==> src/rtl/alu_pkg.sv <==
// Shared ALU encodings and multiplier sequencer states, so the ALU control
// path and the MUL sequencer agree on opcode values.
package alu_pkg;

    localparam int unsigned ALU_OP_W = 4;

    localparam logic [ALU_OP_W-1:0] ALU_NOP = 4'b0000;
    localparam logic [ALU_OP_W-1:0] ALU_ADD = 4'b0010;
    localparam logic [ALU_OP_W-1:0] ALU_AND = 4'b0100;
    localparam logic [ALU_OP_W-1:0] ALU_OR  = 4'b0101;
    localparam logic [ALU_OP_W-1:0] ALU_SUB = 4'b0110;

    typedef enum logic [1:0] {
        SEQ_IDLE = 2'd0,
        SEQ_RUN  = 2'd1,
        SEQ_DONE = 2'd2
    } seq_state_e;

endpackage

==> src/rtl/alu_mul_sequencer.sv <==
// Iterative shift-add multiplier that borrows the datapath ALU for every
// partial-product addition; yields the low WIDTH bits of a*b.
module alu_mul_sequencer
    import alu_pkg::*;
#(
    parameter int unsigned          WIDTH      = 64,
    parameter logic [ALU_OP_W-1:0]  ADD_OPCODE = ALU_ADD,
    parameter logic [ALU_OP_W-1:0]  NOP_OPCODE = ALU_NOP
) (
    input  logic                input_clk,
    input  logic                input_rst_n,
    input  logic                input_start,
    input  logic [WIDTH-1:0]    input_operand_a,
    input  logic [WIDTH-1:0]    input_operand_b,
    output logic                output_busy,
    output logic                output_done,
    output logic [WIDTH-1:0]    output_result,
    output logic                output_result_zero,
    output logic [WIDTH-1:0]    output_alu_data_1,
    output logic [WIDTH-1:0]    output_alu_data_2,
    output logic [ALU_OP_W-1:0] output_alu_opcode,
    input  logic [WIDTH-1:0]    input_alu_data,
    input  logic [WIDTH-1:0]    input_alu_zero
);

    seq_state_e       state_q, state_d;
    logic [WIDTH-1:0] acc_q, acc_d;
    logic [WIDTH-1:0] mcand_q, mcand_d;
    logic [WIDTH-1:0] mplier_q, mplier_d;
    logic [WIDTH-1:0] result_q, result_d;
    logic             result_zero_q, result_zero_d;

    // The ALU zero flag carries nothing the sequencer needs.
    logic unused_alu_zero;
    assign unused_alu_zero = |input_alu_zero;

    always_ff @(posedge input_clk or negedge input_rst_n) begin
        if (!input_rst_n) begin
            state_q       <= SEQ_IDLE;
            acc_q         <= '0;
            mcand_q       <= '0;
            mplier_q      <= '0;
            result_q      <= '0;
            result_zero_q <= 1'b1;
        end else begin
            state_q       <= state_d;
            acc_q         <= acc_d;
            mcand_q       <= mcand_d;
            mplier_q      <= mplier_d;
            result_q      <= result_d;
            result_zero_q <= result_zero_d;
        end
    end

    // Next state plus ALU drive; the ALU is only asked to add on a set multiplier bit.
    always_comb begin
        state_d           = state_q;
        acc_d             = acc_q;
        mcand_d           = mcand_q;
        mplier_d          = mplier_q;
        result_d          = result_q;
        result_zero_d     = result_zero_q;
        output_alu_data_1 = '0;
        output_alu_data_2 = '0;
        output_alu_opcode = NOP_OPCODE;

        case (state_q)
            SEQ_IDLE: begin
                if (input_start) begin
                    acc_d    = '0;
                    mcand_d  = input_operand_a;
                    mplier_d = input_operand_b;
                    state_d  = SEQ_RUN;
                end
            end
            SEQ_RUN: begin
                if (mplier_q != '0) begin
                    if (mplier_q[0]) begin
                        output_alu_data_1 = acc_q;
                        output_alu_data_2 = mcand_q;
                        output_alu_opcode = ADD_OPCODE;
                        acc_d             = input_alu_data;
                    end
                    mcand_d  = mcand_q << 1;
                    mplier_d = mplier_q >> 1;
                end else begin
                    result_d      = acc_q;
                    result_zero_d = (acc_q == '0);
                    state_d       = SEQ_DONE;
                end
            end
            SEQ_DONE: state_d = SEQ_IDLE;
            default:  state_d = SEQ_IDLE;
        endcase
    end

    assign output_busy        = (state_q != SEQ_IDLE);
    assign output_done        = (state_q == SEQ_DONE);
    assign output_result      = result_q;
    assign output_result_zero = result_zero_q;

endmodule
==> config.mk <==
export PLATFORM = asap7
export DESIGN_NAME = alu_mul_sequencer
export DESIGN_NICKNAME = d
export VERILOG_FILES = /design/src/rtl/alu_pkg.sv /design/src/rtl/alu_mul_sequencer.sv
export SDC_FILE = /design/constraint.sdc
export NUM_CORES = 1
export LEC_CHECK = 0
export BUFFER_PORTS_ARGS = -buffer_cell BUFx2_ASAP7_75t_R
export CAP_MARGIN = 25
export CORE_ASPECT_RATIO = 1.5
export CORE_MARGIN = 1.2
export CORE_UTILIZATION = 40
export CORNER = TC
export DETAILED_ROUTE_END_ITERATION = 7
export GPL_TIMING_DRIVEN = 1
export PLACE_DENSITY = 0.69
export SLEW_MARGIN = 5
export SYNTH_ARGS = -nofsm -noshare
export SYNTH_HDL_FRONTEND = slang
export SYNTH_SLANG_ARGS = --single-unit
==> constraint.sdc <==
# times in ps, capacitances in fF
create_clock -name input_clk -period 300 [get_ports input_clk]
set_clock_uncertainty 5 [all_clocks]
set_input_delay 0 -clock input_clk [delete_from_list [all_inputs] [get_ports input_clk]]
set_output_delay 0 -clock input_clk [all_outputs]
set_load 1 [all_outputs]
==> asap7_excerpts/config.mk <==
# Some lines of asap7/config.mk
# A value set with ?= is a default, which the design's own settings replace.
export DONT_USE_CELLS          = *x1p*_ASAP7* *xp*_ASAP7*
export DONT_USE_CELLS          += SDF* ICG*
export IO_PLACER_H             ?= M4
export IO_PLACER_V             ?= M5
export MIN_ROUTING_LAYER       ?= M2
export MIN_CLK_ROUTING_LAYER   ?= M4
export MAX_ROUTING_LAYER       ?= M7
==> asap7_excerpts/tech.lef <==
# Some lines of asap7/lef/asap7_tech_1x_201209.lef
LAYER M1
  TYPE ROUTING ;
  DIRECTION VERTICAL ;
  PITCH 0.036 ;
  WIDTH 0.018 ;
END M1
LAYER M2
  TYPE ROUTING ;
  DIRECTION HORIZONTAL ;
  WIDTH 0.018 ;
  PITCH 0.045 0.036 ;
END M2
LAYER M3
  TYPE ROUTING ;
  DIRECTION VERTICAL ;
  PITCH 0.036 ;
  WIDTH 0.018 ;
END M3
LAYER M4
  TYPE ROUTING ;
  DIRECTION HORIZONTAL ;
  PITCH 0.048 ;
  WIDTH 0.024 ;
END M4
LAYER M5
  TYPE ROUTING ;
  DIRECTION VERTICAL ;
  PITCH 0.048 ;
  WIDTH 0.024 ;
END M5
LAYER M6
  TYPE ROUTING ;
  DIRECTION HORIZONTAL ;
  PITCH 0.064 ;
  WIDTH 0.032 ;
END M6
LAYER M7
  TYPE ROUTING ;
  DIRECTION VERTICAL ;
  PITCH 0.064 ;
  WIDTH 0.032 ;
  TYPE ROUTING ;
  DIRECTION VERTICAL ;
END M7
# Some lines of asap7/lef/asap7sc7p5t_28_R_1x_220121a.lef
SITE asap7sc7p5t
  CLASS CORE ;
  SIZE 0.054 BY 0.270 ;
END asap7sc7p5t
==> asap7_excerpts/setRC.tcl <==
# Some lines of asap7/setRC.tcl
# kohm/um and fF/um, for estimates until the routed wires are extracted.
set_layer_rc -layer M2 -resistance 4.62311E-02 -capacitance 1.84542E-01
set_layer_rc -layer M3 -resistance 3.63251E-02 -capacitance 1.53955E-01
set_layer_rc -layer M4 -resistance 2.03083E-02 -capacitance 1.89434E-01
set_layer_rc -layer M5 -resistance 1.93005E-02 -capacitance 1.71593E-01
set_layer_rc -layer M6 -resistance 1.18619E-02 -capacitance 1.76146E-01
set_layer_rc -layer M7 -resistance 1.25311E-02 -capacitance 1.47030E-01
set_wire_rc -signal -resistance 3.23151E-02 -capacitance 1.73323E-01
set_wire_rc -clock -resistance 5.13971E-02 -capacitance 1.44549E-01
==> asap7_excerpts/cells.lib <==
/* Excerpt of the cell library that the flow read, with its values unchanged. It holds, for a
   selection of cell families, the type with the most instances after synthesis of run 1. It also
   covers part of the worst setup path after synthesis of run 1. Delay tables are given for some
   arcs of that path. Of an arc's conditions, only those that set its delay on the path are kept.
   The other tables are samples, cut to their first index points. All files have the units and
   conditions of the first. Other cells, attributes and tables are omitted. */
/* asap7/lib/NLDM/asap7sc7p5t_AO_RVT_TT_nldm_211120.lib.gz */
library (asap7sc7p5t_AO_RVT_TT_nldm_211120) {
  delay_model : table_lookup;
  capacitive_load_unit (1,ff);
  leakage_power_unit : "1pW";
  time_unit : "1ps";
  voltage_unit : "1V";
  nom_temperature : 25;
  nom_voltage : 0.7;
  operating_conditions (PVT_0P7V_25C) {
    process : 1;
    temperature : 25;
    voltage : 0.7;
  }
  lu_table_template (delay_template_7x7_x1) {
    variable_1 : input_net_transition;
    variable_2 : total_output_net_capacitance;
  }
  power_lut_template (power_template_7x7_x1) {
    variable_1 : input_transition_time;
    variable_2 : total_output_net_capacitance;
  }
  cell (AO222x2_ASAP7_75t_R) {
    area : 0.17496;
    leakage_power () {
      value : 205.099;
    }
    pin (Y) {
      direction : output;
      function : "(A1 * A2) + (B1 * B2) + (C1 * C2)";
      max_capacitance : 92.16;
      timing () {
        related_pin : "B1";
        timing_sense : positive_unate;
        timing_type : combinational;
        when : "(A1 * !A2 * B2 * !C1 * !C2)";
        cell_rise (delay_template_7x7_x1) {
          index_1 ("5, 10, 20, 40, 80, 160, 320");
          index_2 ("1.44, 2.88, 5.76, 11.52, 23.04, 46.08, 92.16");
          values ( \
            "25.2964, 29.2848, 35.9805, 48.0086, 71.0753, 116.781, 207.961", \
            "26.7921, 30.7746, 37.4722, 49.502, 72.5776, 118.281, 209.465", \
            "30.1162, 34.0883, 40.7764, 52.8093, 75.8988, 121.602, 212.792", \
            "36.3678, 40.1995, 46.9036, 58.9579, 82.2113, 127.744, 219.148", \
            "45.3742, 49.4714, 56.3234, 68.5047, 91.6738, 137.389, 228.593", \
            "57.4984, 61.8962, 68.909, 81.1876, 104.379, 150.281, 241.533", \
            "72.8939, 77.8996, 85.6233, 97.9713, 121.155, 166.932, 258.293" \
          );
        }
      }
      internal_power () {
        related_pin : "C2";
        when : "(!A1 * !A2 * !B1 * !B2 * C1)";
        rise_power (power_template_7x7_x1) {
          index_1 ("5, 10, 20");
          index_2 ("1.44, 2.88");
          values ( \
            "0.170389, 0.177759", \
            "0.16827, 0.175299", \
            "0.159815, 0.164883" \
          );
        }
      }
    }
    pin (A1) {
      direction : input;
      capacitance : 0.547959;
    }
    pin (A2) {
      direction : input;
      capacitance : 0.514666;
    }
    pin (B1) {
      direction : input;
      capacitance : 0.544398;
    }
    pin (B2) {
      direction : input;
      capacitance : 0.499046;
    }
    pin (C1) {
      direction : input;
      capacitance : 0.589144;
    }
    pin (C2) {
      direction : input;
      capacitance : 0.545787;
    }
  }
}
/* asap7/lib/NLDM/asap7sc7p5t_INVBUF_RVT_TT_nldm_220122.lib.gz */
library (asap7sc7p5t_INVBUF_RVT_TT_nldm_211120) {
  cell (BUFx2_ASAP7_75t_R) {
    area : 0.0729;
    leakage_power () {
      value : 136.426;
    }
    pin (Y) {
      direction : output;
      function : "A";
      max_capacitance : 92.16;
    }
    pin (A) {
      direction : input;
      capacitance : 0.534279;
    }
  }
  cell (INVx1_ASAP7_75t_R) {
    area : 0.04374;
    leakage_power () {
      value : 51.1588;
    }
    pin (Y) {
      direction : output;
      function : "!A";
      max_capacitance : 46.08;
    }
    pin (A) {
      direction : input;
      capacitance : 0.619928;
    }
  }
}
/* asap7/lib/NLDM/asap7sc7p5t_SEQ_RVT_TT_nldm_220123.lib */
library (asap7sc7p5t_SEQ_RVT_TT_nldm_220123) {
  lu_table_template (delay_template_7x7) {
    variable_1 : input_net_transition;
    variable_2 : total_output_net_capacitance;
  }
  power_lut_template (passive_power_template_7x1) {
    variable_1 : input_transition_time;
  }
  cell (DFFASRHQNx1_ASAP7_75t_R) {
    area : 0.37908;
    leakage_power () {
      value : 288.555;
    }
    pin (QN) {
      direction : output;
      function : "IQN";
      max_capacitance : 46.08;
      timing () {
        related_pin : "CLK";
        timing_sense : non_unate;
        timing_type : rising_edge;
        cell_rise (delay_template_7x7) {
          index_1 ("5, 10, 20, 40, 80, 160, 320");
          index_2 ("0.72, 1.44, 2.88, 5.76, 11.52, 23.04, 46.08");
          values ( \
            "51.286, 56.4726, 65.0016, 79.1087, 103.387, 149.391, 240.437", \
            "53.0107, 58.1956, 66.7304, 80.8384, 105.117, 151.12, 242.151", \
            "56.3661, 61.5683, 70.0939, 84.197, 108.496, 154.343, 245.679", \
            "61.9452, 67.1315, 75.668, 89.7751, 114.05, 160.054, 251.087", \
            "69.8395, 75.034, 83.5705, 97.6775, 121.97, 167.944, 259.157", \
            "80.5917, 85.7686, 94.3048, 108.414, 132.658, 178.637, 269.669", \
            "94.6007, 99.7828, 108.309, 122.414, 146.703, 192.672, 283.54" \
          );
        }
      }
    }
    pin (CLK) {
      direction : input;
      capacitance : 0.462899;
      internal_power () {
        when : "(!D * !RESETN * !SETN * !QN)";
        rise_power (passive_power_template_7x1) {
          index_1 ("5, 10");
          values ( \
            "0.267014, 0.264108" \
          );
        }
      }
    }
    pin (D) {
      direction : input;
      capacitance : 0.561679;
    }
    pin (RESETN) {
      direction : input;
      capacitance : 0.73979;
    }
    pin (SETN) {
      direction : input;
      capacitance : 1.07945;
    }
    ff (IQN,IQNN) {
      clear : "!SETN";
      clocked_on : "CLK";
      next_state : "!D";
      preset : "!RESETN";
    }
  }
}
/* asap7/lib/NLDM/asap7sc7p5t_SIMPLE_RVT_TT_nldm_211120.lib.gz */
library (asap7sc7p5t_SIMPLE_RVT_TT_nldm_211120) {
  lu_table_template (delay_template_7x7_x1) {
    variable_1 : input_net_transition;
    variable_2 : total_output_net_capacitance;
  }
  cell (AND5x1_ASAP7_75t_R) {
    area : 0.11664;
    pin (Y) {
      direction : output;
      function : "(A * B * C * D * E)";
      max_capacitance : 368.64;
      timing () {
        related_pin : "E";
        timing_sense : positive_unate;
        timing_type : combinational;
        cell_rise (delay_template_7x7_x1) {
          index_1 ("5, 10, 20, 40, 80, 160, 320");
          index_2 ("5.76, 11.52, 23.04, 46.08, 92.16, 184.32, 368.64");
          values ( \
            "60.6385, 84.1885, 129.857, 220.712, 402.285, 765.358, 1491.16", \
            "61.6169, 85.1596, 130.832, 221.673, 403.258, 766.331, 1492.13", \
            "63.2084, 86.7433, 132.407, 223.264, 404.848, 767.922, 1493.72", \
            "65.7611, 89.3145, 134.986, 225.854, 407.423, 770.498, 1496.3", \
            "69.8445, 93.4479, 139.169, 230.035, 411.609, 774.541, 1500.48", \
            "75.2529, 99.0913, 145.077, 236.026, 417.502, 780.467, 1506.36", \
            "82.703, 106.835, 152.879, 243.945, 425.784, 788.803, 1514.52" \
          );
        }
      }
    }
    pin (A) {
      direction : input;
      capacitance : 0.515454;
    }
    pin (B) {
      direction : input;
      capacitance : 0.467662;
    }
    pin (C) {
      direction : input;
      capacitance : 0.466734;
    }
    pin (D) {
      direction : input;
      capacitance : 0.468173;
    }
    pin (E) {
      direction : input;
      capacitance : 0.505024;
    }
  }
  cell (NOR2x1_ASAP7_75t_R) {
    area : 0.08748;
    leakage_power () {
      value : 82.0628;
    }
    pin (Y) {
      direction : output;
      function : "(!A * !B)";
      max_capacitance : 46.08;
    }
    pin (A) {
      direction : input;
      capacitance : 1.00136;
    }
    pin (B) {
      direction : input;
      capacitance : 1.01718;
    }
  }
}
Yosys cells after proc, flatten, opt, wreduce, memory -nomap -nowiden
Cells that the tools add are included.
- register bits: 259
- latch bits: 0
- bits in writable memories: 0
- ROM bits: 0
- input port bits: 259
- output and inout port bits: 199
- logic and storage cells: 44
- memories: 0
- $add $sub $neg: 0
- multipliers: 0
- divide/modulo/power cells: 0
- $lt $le $gt $ge: 0
- equality and inequality tests: 6
- shift-type cells: 0
- muxes and demuxes: 22
- bitwise logic cells: 1
- reductions and logical operators: 9
- operators with widths (kind ; number):
    $mux W64 ; 13
    $pmux W64 S2 ; 3
    $logic_not A64 Y1 ; 1
    $reduce_bool A64 Y1 ; 1
    $mux W2 ; 5
    $ne A2 B2 Y1 const B ; 4
    $pmux W2 S2 ; 1
    $reduce_and A2 Y1 ; 2
    $reduce_and A4 Y1 ; 1
    $reduce_bool A2 Y1 ; 2
    $reduce_and A3 Y1 ; 1
    $eq A2 B1 Y1 const B ; 1
    $eq A2 B2 Y1 const B ; 1
    $logic_not A2 Y1 ; 1
    $not A1 Y1 ; 1

Logic depth before layout (Yosys ltp)
Gate-level depths: netlist of run 1.
- word-level depth: 3
- mapped depth: 8
- gate-level depth less buffers: 6

Cells and area after synthesis of run 1, for the excerpt's cell types
- cells by type (cell ; number ; area of all instances (um^2)):
    INVx1 ; 262 ; 11.460
    DFFASRHQNx1 ; 259 ; 98.182
    NOR2x1 ; 131 ; 11.460
    AO222x2 ; 124 ; 21.695
    BUFx2 ; 73 ; 5.322
    AND5x1 ; 17 ; 1.983
    types not in the excerpt (18) ; 314 ; 29.670
    total ; 1180 ; 179.771

Cell delays on the worst setup path before layout of run 1
OpenSTA, ideal clock, no wires.
- path kind: register -> register
- launch clock arrival: 0.0 ps
- arc by arc (cell ; timing arc ; edges ; input slew (ps) ; fanout ; load capacitance (fF) ; cell delay (ps) ; arrival at the output (ps)):
    DFFASRHQNx1 ; CLK->QN ; rise->rise ; 0.0 ; 3 ; 1.76 ; 56.6 ; 56.6
    AND4x1 ; A->Y ; rise->rise ; 29.2 ; 1 ; 0.51 ; 31.3 ; 87.9
    AND5x1 ; E->Y ; rise->rise ; 13.1 ; 1 ; 0.57 ; 40.9 ; 128.8
    AND4x1 ; D->Y ; rise->rise ; 15.5 ; 3 ; 2.92 ; 42.6 ; 171.4
    AO21x2 ; A1->Y ; rise->rise ; 33.2 ; 3 ; 1.78 ; 27.1 ; 198.5
    AND2x4 ; B->Y ; rise->rise ; 13.8 ; 10 ; 7.82 ; 27.2 ; 225.7
    BUFx12f ; A->Y ; rise->rise ; 22.3 ; 10 ; 10.79 ; 23.0 ; 248.7
    BUFx12f ; A->Y ; rise->rise ; 13.6 ; 10 ; 5.38 ; 18.0 ; 266.7
    AO222x2 ; B1->Y ; rise->rise ; 9.1 ; 1 ; 0.56 ; 24.1 ; 290.8
- arrival time: 290.8 ps
- data required time: 275.6 ps
- setup slack: -15.2 ps

==> metrics.md, run 1 <==
| Metric | Value |
|---|---|
| Status | complete, but fails checks |
| Failing checks | negative setup slack |
| Total of max-cap violations | 0 |
| Worst path buffer plus inverter count | 1 |
| Main synth FF type | DFFASRHQNx1 |
| Class of the worst hold path | in2reg |
| Unrepaired setup endpoints after global routing | true |
| Share of the synthesized area in the top cell type | 54.6% |
| CTS Buffer Depth | 3 |
| Post-placement cell area | 225 µm² |
| Worst-path clk slew | 25 ps |
| Aggregate global-route resource usage | 11.6% |
| Power per cell area | 15400 nW/µm² |
| Launch point of the worst path | mplier_q[33] |
| Fin Setup TNS | -9218 ps |
| Number of cells on the worst hold path | 6 |
| Worst Path Required | 358 ps |
| Library cells used by synthesis | 24 |
| Vias per cell | 6.74 |
| Final WL | 6840 µm |
| Endpoints failing setup | 385 |
| Number of global-route vias before repair | 15700 |
| Drt pass-1 iters | 4 |
| Nature of the critical path endpoint | flop |
| Reg power frac | 36.6% |
| FFs w/ async S/R, synth | 100% |
| Crit-path slowest cell | DFFASRHQNx1 |
| Non-filler cells, final | 2838 |
| WP data arrival | 410 ps |
| Synth Cell Area | 180 µm² |
| I/O Buffers | 390 |
| Reg-to-reg endpoint | output_result[55] |
| Worst Reg-to-Reg Cells | 7 |
| RR Startpoint | mplier_q[33] |
| Combinational power share | 48.0% |
| Design Area, Final | 303 µm² |
| TritonCTS clock tree | built |
| Wire length per cell | 2.41 µm |
| Min-delay src | input_operand_a[58] |
| Critical path depth | 7 |
| Clock Sinks | 259 |
| CTS H-Tree Depth | 1 |
| Fin crit period | 352 ps |
| Pre-CTS setup slack | -29.9 ps |
| Worst-Margin Slew | 300 ps |
| Slew margin rel. | 6.22% |
| Synth warn | 1 |
| Synth area leaders | DFFASRHQNx1 55%, AO222x2 12%, INVx1 6.4%, NOR2x1 6.4%, OA21x2 3.6% |
| Kind of critical path | reg2reg |
| Post-Syn Area per Cell | 0.152 µm² |
| Remaining global-route overflow | 0 |
| I/O pins | 458 |
| DRC Markers | 0 |
| Largest net degree at the start of global routing | 127 |
| Pwr Total | 4.67 mW |
| # diodes | 0 |
| Starting density of the core | 40.7% |
| Delay-heaviest family, CP | simple AND/OR/NAND/NOR gates |
| Synth-to-Final Area Change | 68.8% |
| Worst reg-to-reg setup slack | -52 ps |
| DRT iter0 DRCs | 661 |
| Int Power | 2.94 mW |
| Final hold violation count | 0 |
| Clock Latency Late Sink | 84 ps |
| Period utilization | 117% |
| Most frequent cell after synthesis | INVx1 |
| Die Ht | 28.4 µm |
| First-pass GRT wire length | 8450 µm |
| Worst-path fanout max | 58 |
| Synthesized flop and latch total | 259 |
| Critical-path cell list | AND4x1 > AND5x1 > AND4x2 > NAND3x1 > BUFx12 > NAND2x1 > OA21x2 |
| Share of cells above drive strength 1 | 58.9% |
| Placed cell count | 1988 |
| Synth top cells by count | 262 x INVx1, 259 x DFFASRHQNx1, 131 x NOR2x1, 124 x AO222x2, 73 x BUFx2 |
| Area leader, netlist | DFFASRHQNx1 |
| Nets | 2899 |
| Die area | 559 µm² |
| Switching power total | 1.73 mW |
| Core area | 442 µm² |
| Worst hold margin | 1.51 ps |
| Leak | 245 nW |
| Root buffer cell | BUFx8 |
| Crit path largest cell delay | 64 ps |
| Register area share after synthesis | 54.6% |
| Row cnt | 95 |
| GPL Wtd Cong | 0.574 |
| Crit path launch type | flop |
| DIE WIDTH | 19.7 µm |
| Max Freq | 2840 MHz |
| Slew Viols, Final | 0 |
| Maximum vdd ir drop | 5.98 mV |
| Via count | 19100 |
| Sw frac | 37.1% |
| Final ANT Viol Nets | 0 |
| Hold Path End | mcand_q[58] |
| CTS Buf Count | 14 |
| Cells after Synth | 1180 |
| Core Util, Final | 68.7% |
| Clock power share | 15.4% |
| DP Wirelength | 3620 µm |
| Setup WS post-layout | -51.9 ps |
[cell usage in the layout (no fill, tap or decap), types with 64 or more instances in the layout]
cell / netlist / routed
AND3x1: 65 / 65
AO21x1: 66 / 66
AO222x2: 124 / 124
BUFx3: 13 / 94
BUFx2: 73 / 1112
DFFASRHQNx1: 259 / 259
OA21x2: 64 / 64
TIEHIx1: 1 / 259
NOR2x1: 131 / 72
INVx1: 262 / 262
[power groups by stage]
stage / sequential (mW) / clock [mW] / combinational (mW)
floorplan: 1.63 / 0 / 1.15
CTS: 1.68 / 0.719 / 1.88
detailed placement: 1.67 / 0 / 1.57
global route: 1.73 / 0.747 / 2.32
finish: 1.71 / 0.719 / 2.24
global placement: 1.67 / 0 / 1.56
[state kept, by name, summed over array words and instances (netlist names)]
signal,count
state_q,2
output_result,64
output_result_zero,1
acc_q,64
mplier_q,64
mcand_q,64
[layout make-up]
cell class	instances	area [µm²]
repair buffers	1273	105
flip-flops and latches	259	98.2
clock inverters	4	0.394
multi-input cells	568	66.6
well taps	190	5.54
inverters	262	11.5
fillers	1638	138
tie cells	262	11.5
clock buffers	20	5.10
[worst register-to-register path, stage delays in order, from the launching register on]
cell,delay (ps)
DFFASRHQNx1,64
AND4x1,37
AND5x1,39
AND4x2,42
NAND3x1,20
BUFx12,37
NAND2x1,64
OA21x2,26
[worst max-delay path by stage]
stage / end / slack (ps)
final: output_result[55] / -52
after global routing: output_result[57] / -52
after CTS: mcand_q[1] / -28
after detailed placement: output_result[56] / -30
after global placement: output_result[44] / -25
after floorplan: mcand_q[28] / -7
[cell families (layout without fill, tap and decap cells)]
kind of cell,Yosys count,after routing,synth area share (%)
other,2,262,0.0487
buffers and inverters,352,1559,10.6
AND/OR/NAND/NOR,307,308,15.5
AO/OA/AOI/OAI,260,260,19.3
flip-flops,259,259,54.6
[repair_timing]
action / in CTS / in global routing
pin swaps: 48 / 16
hold buffers: 408 / 378
endpoints found under the hold margin: 340 / 187
gates cloned: 15 / 14
setup endpoints to repair: 321 / 387
setup buffers: 6 / 5
[per-layer routing]
metal  GRT usage (%)  vias to the layer above  routed length, µm
M1                 -                     6645                  -
M2              25.1                     9981               1920
M3              25.5                     2181               3550
M4              3.52                      306               1030
M5              2.41                        6                327
M6                 0                        2                  4
M7                 0                        -                  3
Note: power is estimated with default switching activity, not from simulation.
==> run 2, diff against run 1 <==
- MAX_ROUTING_LAYER: not set -> M5
==> run 2 against run 1 <==
Net effect:
- the flow still finishes with violations (negative setup slack)
- largest power group unchanged
- clock power is 2% higher
- via count is 0.54% higher
- routed wire length is 2.1% higher
- register-to-register slack better by 12 ps
==> metrics.md, run 2 (synthesis gave the netlist of run 1 again) <==
| Metric | Value |
|---|---|
| Worst-path clk slew | 18 ps (was 25 ps) |
| Nets | 2913 (was 2899) |
| WP data arrival | 398 ps (was 410 ps) |
| Synth-to-Final Area Change | 68.8% (about the same) |
| Slew Viols, Final | 0 (unchanged) |
| First-pass GRT wire length | 8360 µm (was 8450 µm) |
| Number of global-route vias before repair | 15400 (was 15700) |
| Worst-Margin Slew | 163 ps (was 300 ps) |
| DRT iter0 DRCs | 677 (was 661) |
| Critical-path cell list | AND4x1 > AND5x1 > AND4x2 > AO21x2 > AND2x6 > BUFx12f > AO221x1 (was AND4x1 > AND5x1 > AND4x2 > NAND3x1 > BUFx12 > NAND2x1 > OA21x2) |
| Core Util, Final | 68.7% (about the same) |
| Worst Path Required | 358 ps (about the same) |
| Max Freq | 2940 MHz (was 2840 MHz) |
| Aggregate global-route resource usage | 15.0% (was 11.6%) |
| Status | complete, but fails checks (unchanged) |
| Die Ht | 28.4 µm (unchanged) |
| Starting density of the core | 40.7% (unchanged) |
| Remaining global-route overflow | 0 (unchanged) |
| Period utilization | 113% (was 117%) |
| Wl on M2 | 2030 µm (was 1920 µm) |
| RR Startpoint | mplier_q[31] (was mplier_q[33]) |
| Total of max-cap violations | 0 (unchanged) |
| CTS Buf Count | 15 (was 14) |
| Share of cells above drive strength 1 | 58.3% (was 58.9%) |
| Most common cell after layout, fill and taps aside | BUFx2 (unchanged) |
| Worst hold margin | 3.85 ps (was 1.51 ps) |
| Class of the worst hold path | in2reg (unchanged) |
| Wire length on M3 | 3710 µm (was 3550 µm) |
| Crit path largest cell delay | 64 ps (about the same) |
| Final hold violation count | 0 (unchanged) |
| Failing checks | negative setup slack (unchanged) |
| Wire length per cell | 2.45 µm (was 2.41 µm) |
| DP Wirelength | 3640 µm (was 3620 µm) |
| Die area | 559 µm² (unchanged) |
| DRC Markers | 0 (unchanged) |
| Power per cell area | 15400 nW/µm² (about the same) |
| Delay-heaviest family, CP | simple AND/OR/NAND/NOR gates (unchanged) |
| Kind of critical path | reg2reg (unchanged) |
| Clock Sinks | 259 (unchanged) |
| DIE WIDTH | 19.7 µm (unchanged) |
| Worst path buffer plus inverter count | 1 (unchanged) |
| Largest net degree at the start of global routing | 127 (unchanged) |
| Clock Latency Late Sink | 85 ps (was 84 ps) |
| Pwr Total | 4.69 mW (was 4.67 mW) |
| Root buffer cell | BUFx8 (unchanged) |
| Min-delay src | input_operand_a[30] (was input_operand_a[58]) |
| # diodes | 0 (unchanged) |
| Unrepaired setup endpoints after global routing | true (unchanged) |
| Maximum vdd ir drop | 5.50 mV (was 5.98 mV) |
| Vias per cell | 6.74 (about the same) |
| CTS Buffer Depth | 3 (unchanged) |
| I/O pins | 458 (unchanged) |
| Setup WS post-layout | -40.1 ps (was -51.9 ps) |
| Launch point of the worst path | mplier_q[31] (was mplier_q[33]) |
| CTS H-Tree Depth | 1 (unchanged) |
| Via count | 19200 (was 19100) |
| Nature of the critical path endpoint | flop (unchanged) |
| Drt pass-1 iters | 4 (unchanged) |
| Final ANT Viol Nets | 0 (unchanged) |
| Worst-path fanout max | 32 (was 58) |
| Non-filler cells, final | 2852 (was 2838) |
| GPL Wtd Cong | 0.626 (was 0.574) |
| Fin crit period | 340 ps (was 352 ps) |
| Routed length on M4 | 962 µm (was 1030 µm) |
| Crit-path slowest cell | DFFASRHQNx1 (unchanged) |
| I/O Buffers | 390 (unchanged) |
| Endpoints failing setup | 385 (unchanged) |
| Row cnt | 95 (unchanged) |
| Crit path launch type | flop (unchanged) |
| Slew margin rel. | 49.1% (was 6.22%) |
| Placed cell count | 1989 (was 1988) |
| Final WL | 6990 µm (was 6840 µm) |
| Leak | 245 nW (about the same) |
| Core area | 442 µm² (unchanged) |
| TritonCTS clock tree | built (unchanged) |
| Commonest non-fill, non-tap cells in the layout | 1116 x BUFx2, 262 x INVx1, 259 x DFFASRHQNx1, 259 x TIEHIx1, 124 x AO222x2 (was 1112 x BUFx2, 262 x INVx1, 259 x DFFASRHQNx1, 259 x TIEHIx1, 124 x AO222x2) |
run 2: per-layer routing:
layer	vias to the layer above	part of all wire (%)	global-route usage, %
M1	6673	-	-
M2	10200	29	25.5
M3	2069	53	24.9
M4	321	14	3.19
M5	0	4.1	2.54
M6	0	0	-
M7	-	0	-
run 2: cell type report:
| class | count | area (µm²) |
|---|---|---|
| inverter | 262 | 11.5 |
| clock inverter | 4 | 0.379 |
| fill | 1719 | 138 |
| tap | 190 | 5.54 |
| tie | 262 | 11.5 |
| clock buffer | 21 | 5.31 |
| sequential | 259 | 98.2 |
| timing repair buffer | 1286 | 106 |
| multi-input combinational | 568 | 65.4 |
run 2: repair_timing:
item                                   4_1_cts  5_1_grt
cloned                                      15       16
setup endpoints to repair                  321      385
pin swaps                                   15       12
endpoints found under the hold margin      346      200
setup buffers                                9        9
hold buffers                               409      380
run 2: power breakdown:
group	internal (mW)	switching (mW)
Clock	0.376	0.359
Combinational	1.22	1.03
Sequential	1.37	0.332
Total	2.97	1.72
run 2: final timing paths:
kind                       slack (ps)  cells after the start                 to
max in group asynchronous         169                      8        mcand_q[44]
min in group asynchronous          13                      7        mplier_q[8]
max                               -40                      7       mplier_q[62]
max reg2reg                       -40                      7       mplier_q[62]
min                                 4                      6        mcand_q[30]
min reg2reg                        66                      2  output_result[14]
run 2: stage by stage:
stage                     worst slack [ps]  cell area (µm²)  setup TNS (ps)
after floorplan                      -7.06              191            -291
after global placement               -25.6              225           -3635
after detailed placement             -28.3              225           -3781
after CTS                            -31.0              269           -7572
after global routing                 -46.3              304          -12850
final                                -40.1              304           -8968
run 2: worst min-delay path, stage by stage:
cell and delay [ps]:
BUFx2 15, BUFx2 17, BUFx2 17, BUFx2 17
BUFx2 17, AO222x2 24
==> run 3, diff against run 2 <==
- ABC_AREA: not set -> 1
- CAP_MARGIN: 25 -> not set
- PLACE_DENSITY: 0.69 -> 0.66
==> run 3 against run 2 <==
Net effect:
- the run still ends with negative setup slack unresolved
- area after synthesis increased by 38%
- count of clock-buffer cells in the layout down 1
- maximum frequency up 3.6%
- worst hold slack improved by 0.95 ps
- sequential power is 8% lower
- die area up 34%
- cell area rose by 27%
- via count increased by 27%
- global-route usage rose by 0.61 points
- routed wire length increased by 24%
- synthesized cell count is 56% higher
- critical endpoint is now output_result[2]
- largest cell class is now multi-input gates
==> metrics.md, run 3 <==
| Metric | Value |
|---|---|
| Slew Viols, Final | 0 (unchanged) |
| Int Power | 3.28 mW (was 2.97 mW) |
| Sw frac | 41.8% (was 36.7%) |
| Final ANT Viol Nets | 0 (unchanged) |
| GPL Wtd Cong | 0.642 (was 0.626) |
| First-pass GRT wire length | 11700 µm (was 8360 µm) |
| I/O Buffers | 390 (unchanged) |
| I/O pins | 458 (unchanged) |
| Remaining global-route overflow | 0 (unchanged) |
| # diodes | 0 (unchanged) |
| Number of global-route vias before repair | 21200 (was 15400) |
| Nets | 3580 (was 2913) |
| Clock Sinks | 259 (unchanged) |
| Register area share after synthesis | 39.6% (was 54.6%) |
| Combinational power share | 59.0% (was 47.9%) |
| Endpoints failing setup | 312 (was 385) |
| Die Ht | 32.9 µm (was 28.4 µm) |
| TritonCTS clock tree | built (unchanged) |
| Root buffer cell | BUFx8 (unchanged) |
| Kind of critical path | reg2reg (unchanged) |
| Failing checks | negative setup slack (unchanged) |
| Share of the synthesized area in the top cell type | 39.6% (was 54.6%) |
| Worst hold margin | 4.80 ps (was 3.85 ps) |
| Pre-CTS setup slack | -21.5 ps (was -28.3 ps) |
| Clock power share | 13.2% (was 15.7%) |
| Max Freq | 3050 MHz (was 2940 MHz) |
| Worst-path fanout max | 6 (was 32) |
| Drt pass-1 iters | 6 (was 4) |
| CTS Buf Count | 15 (unchanged) |
| Synth warn | 1 (unchanged) |
| Most common cell after layout, fill and taps aside | BUFx2 (unchanged) |
| FFs w/ async S/R, synth | 100% (unchanged) |
| Reg power frac | 27.8% (was 36.4%) |
| Synth-to-Final Area Change | 55.1% (was 68.8%) |
| Worst Path Required | 357 ps (was 358 ps) |
| CP most frequent cell | NAND2x1 |
| Worst-Margin Slew | 187 ps (was 163 ps) |
| Area leader, netlist | DFFASRHQNx1 (unchanged) |
| Post-Syn Area per Cell | 0.134 µm² (was 0.152 µm²) |
| Slew margin rel. | 41.6% (was 49.1%) |
| Status | complete, but fails checks (unchanged) |
| Final hold violation count | 0 (unchanged) |
| Via count | 24500 (was 19200) |
| Final WL | 8670 µm (was 6990 µm) |
| Maximum vdd ir drop | 6.34 mV (was 5.50 mV) |
| Worst-path clk slew | 19 ps (was 18 ps) |
| Synth Cell Area | 248 µm² (was 180 µm²) |
| Wire length per cell | 2.44 µm (was 2.45 µm) |
| Period utilization | 109% (was 113%) |
| Nature of the critical path endpoint | flop (unchanged) |
| DP Wirelength | 4850 µm (was 3640 µm) |
| Library cells used by synthesis | 24 (unchanged) |
| DRC Markers | 0 (unchanged) |
| CTS H-Tree Depth | 1 (unchanged) |
| Crit-path slowest cell | DFFASRHQNx1 (unchanged) |
| Total of max-cap violations | 0 (unchanged) |
| Fin Setup TNS | -5320 ps (was -8968 ps) |
| Delay-heaviest family, CP | simple AND/OR/NAND/NOR gates (unchanged) |
| Synth area leaders | DFFASRHQNx1 40%, NAND3x1 12%, AND3x1 11%, OAI21x1 9.1%, NAND2x1 7.3% (was DFFASRHQNx1 55%, AO222x2 12%, INVx1 6.4%, NOR2x1 6.4%, OA21x2 3.6%) |
| DIE WIDTH | 22.7 µm (was 19.7 µm) |
| Setup WS post-layout | -28.1 ps (was -40.1 ps) |
| Leak | 347 nW (was 245 nW) |
| CTS Buffer Depth | 3 (unchanged) |
| Die area | 748 µm² (was 559 µm²) |
| Cells after Synth | 1844 (was 1180) |
| Worst path buffer plus inverter count | 3 (was 1) |
| Crit path launch type | flop (unchanged) |
| WP data arrival | 385 ps (was 398 ps) |
| Synthesized flop and latch total | 259 (unchanged) |
| Pwr Total | 5.64 mW (was 4.69 mW) |
| Power per cell area | 14700 nW/µm² (was 15400 nW/µm²) |
| Most frequent cell after synthesis | AND3x1 (was INVx1) |
| Clock Latency Late Sink | 89 ps (was 85 ps) |
| Core area | 612 µm² (was 442 µm²) |
| Synth top cells by count | 316 x AND3x1, 259 x DFFASRHQNx1, 259 x INVx1, 207 x NAND2x1, 193 x OAI21x1 (was 262 x INVx1, 259 x DFFASRHQNx1, 131 x NOR2x1, 124 x AO222x2, 73 x BUFx2) |
| Class of the worst hold path | in2async (was in2reg) |
| Starting density of the core | 40.5% (was 40.7%) |
| Commonest non-fill, non-tap cells in the layout | 1059 x BUFx2, 314 x AND3x1, 259 x DFFASRHQNx1, 259 x TIEHIx1, 256 x INVx1 (was 1116 x BUFx2, 262 x INVx1, 259 x DFFASRHQNx1, 259 x TIEHIx1, 124 x AO222x2) |
| Unrepaired setup endpoints after global routing | true (unchanged) |
| Row cnt | 112 (was 95) |
| Critical-path cell list | NAND2x1 > NOR2x1 > NAND2x1 > NOR2x1 > NAND2x1 > BUFx3 > NOR2x2 > BUFx3 > AND2x6 > BUFx12f > OAI21x1 (was AND4x1 > AND5x1 > AND4x2 > AO21x2 > AND2x6 > BUFx12f > AO221x1) |
| Aggregate global-route resource usage | 15.7% (was 15.0%) |
| Share of cells above drive strength 1 | 43.4% (was 58.3%) |
| Crit path largest cell delay | 66 ps (was 64 ps) |
| Vias per cell | 6.88 (was 6.74) |
| DRT iter0 DRCs | 708 (was 677) |
| Fin crit period | 328 ps (was 340 ps) |
| Largest net degree at the start of global routing | 130 (was 127) |
| Main synth FF type | DFFASRHQNx1 (unchanged) |
| Switching power total | 2.36 mW (was 1.72 mW) |
## run 3: changes by cell type after synthesis, sizes merged, moves of 64 or more
cell	before	now
OAI21	0	193
BUF	90	168
NAND2	67	210
AO222	124	0
AND3	65	316
NAND3	1	191
OA21	64	0
AO21	67	191
NOR2	131	43
## run 3: path summary, 6_finish.rpt
check	start	to	slack, ps	depth (start not counted)
setup / recovery	mplier_q[55]	output_result[2]	-28	11
hold / removal	input_rst_n	acc_q[46]	5	6
setup reg to reg	mplier_q[55]	output_result[2]	-28	11
hold reg to reg	output_result[9]	output_result[9]	51	1
max in group asynchronous	input_rst_n	mcand_q[7]	138	7
min in group input_clk	input_alu_data[36]	acc_q[36]	6	7
## run 3: stage by stage
stage	area [µm²]	cells	utilization (%)
finish	385	3553	62.8
global route	385	3553	62.8
CTS	362	3310	59.1
detailed placement	293	2655	47.8
global placement	293	2655	47.8
floorplan	259	2104	-
## run 3: power groups by stage
stage          Sequential (mW)  Combinational (mW)  Clock (mW)
5_1_grt                   1.58                3.44       0.775
6_report                  1.57                3.33       0.741
3_3_place_gp              1.58                2.60           0
4_1_cts                   1.56                3.07       0.746
3_5_place_dp              1.59                2.63           0
2_1_floorplan             1.56                2.14           0
## run 3: routing by layer
layer  vias up  track usage, %  wire (µm)
M1        8662               -          -
M2       13100            27.8       2620
M3        2435            26.2       4590
M4         223            2.40       1250
M5           0            1.78        214
M6           0               -          0
M7           -               -          0
## run 3: worst min-delay path, delay by kind of cell
family / cells / cell delay, ps
buffers and inverters: 6 / 130
## run 3: kinds of logic after synthesis
group,share of synthesized area [%]
AND/OR/NAND/NOR,33.5
other,0.0353
flip-flops,39.6
AO/OA/AOI/OAI,15.9
buffers and inverters,11.1
## run 3: what timing repair did
action / in CTS / in global routing
endpoints found under the hold margin: 451 / 131
hold buffers: 553 / 222
setup buffers: 35 / 15
endpoints found under the setup margin: 357 / 378
cloned: 43 / 11
pin swaps: 40 / 58
## run 3: cell type report
class                   count  area, µm²
tie cells                 262       11.5
multi-input cells        1154        126
flip-flops and latches    259       98.2
repair buffers           1367        125
clock inverters             5      0.525
clock buffers              20       5.10
fillers                  2472        228
inverters                 262       11.7
well taps                 224       6.53
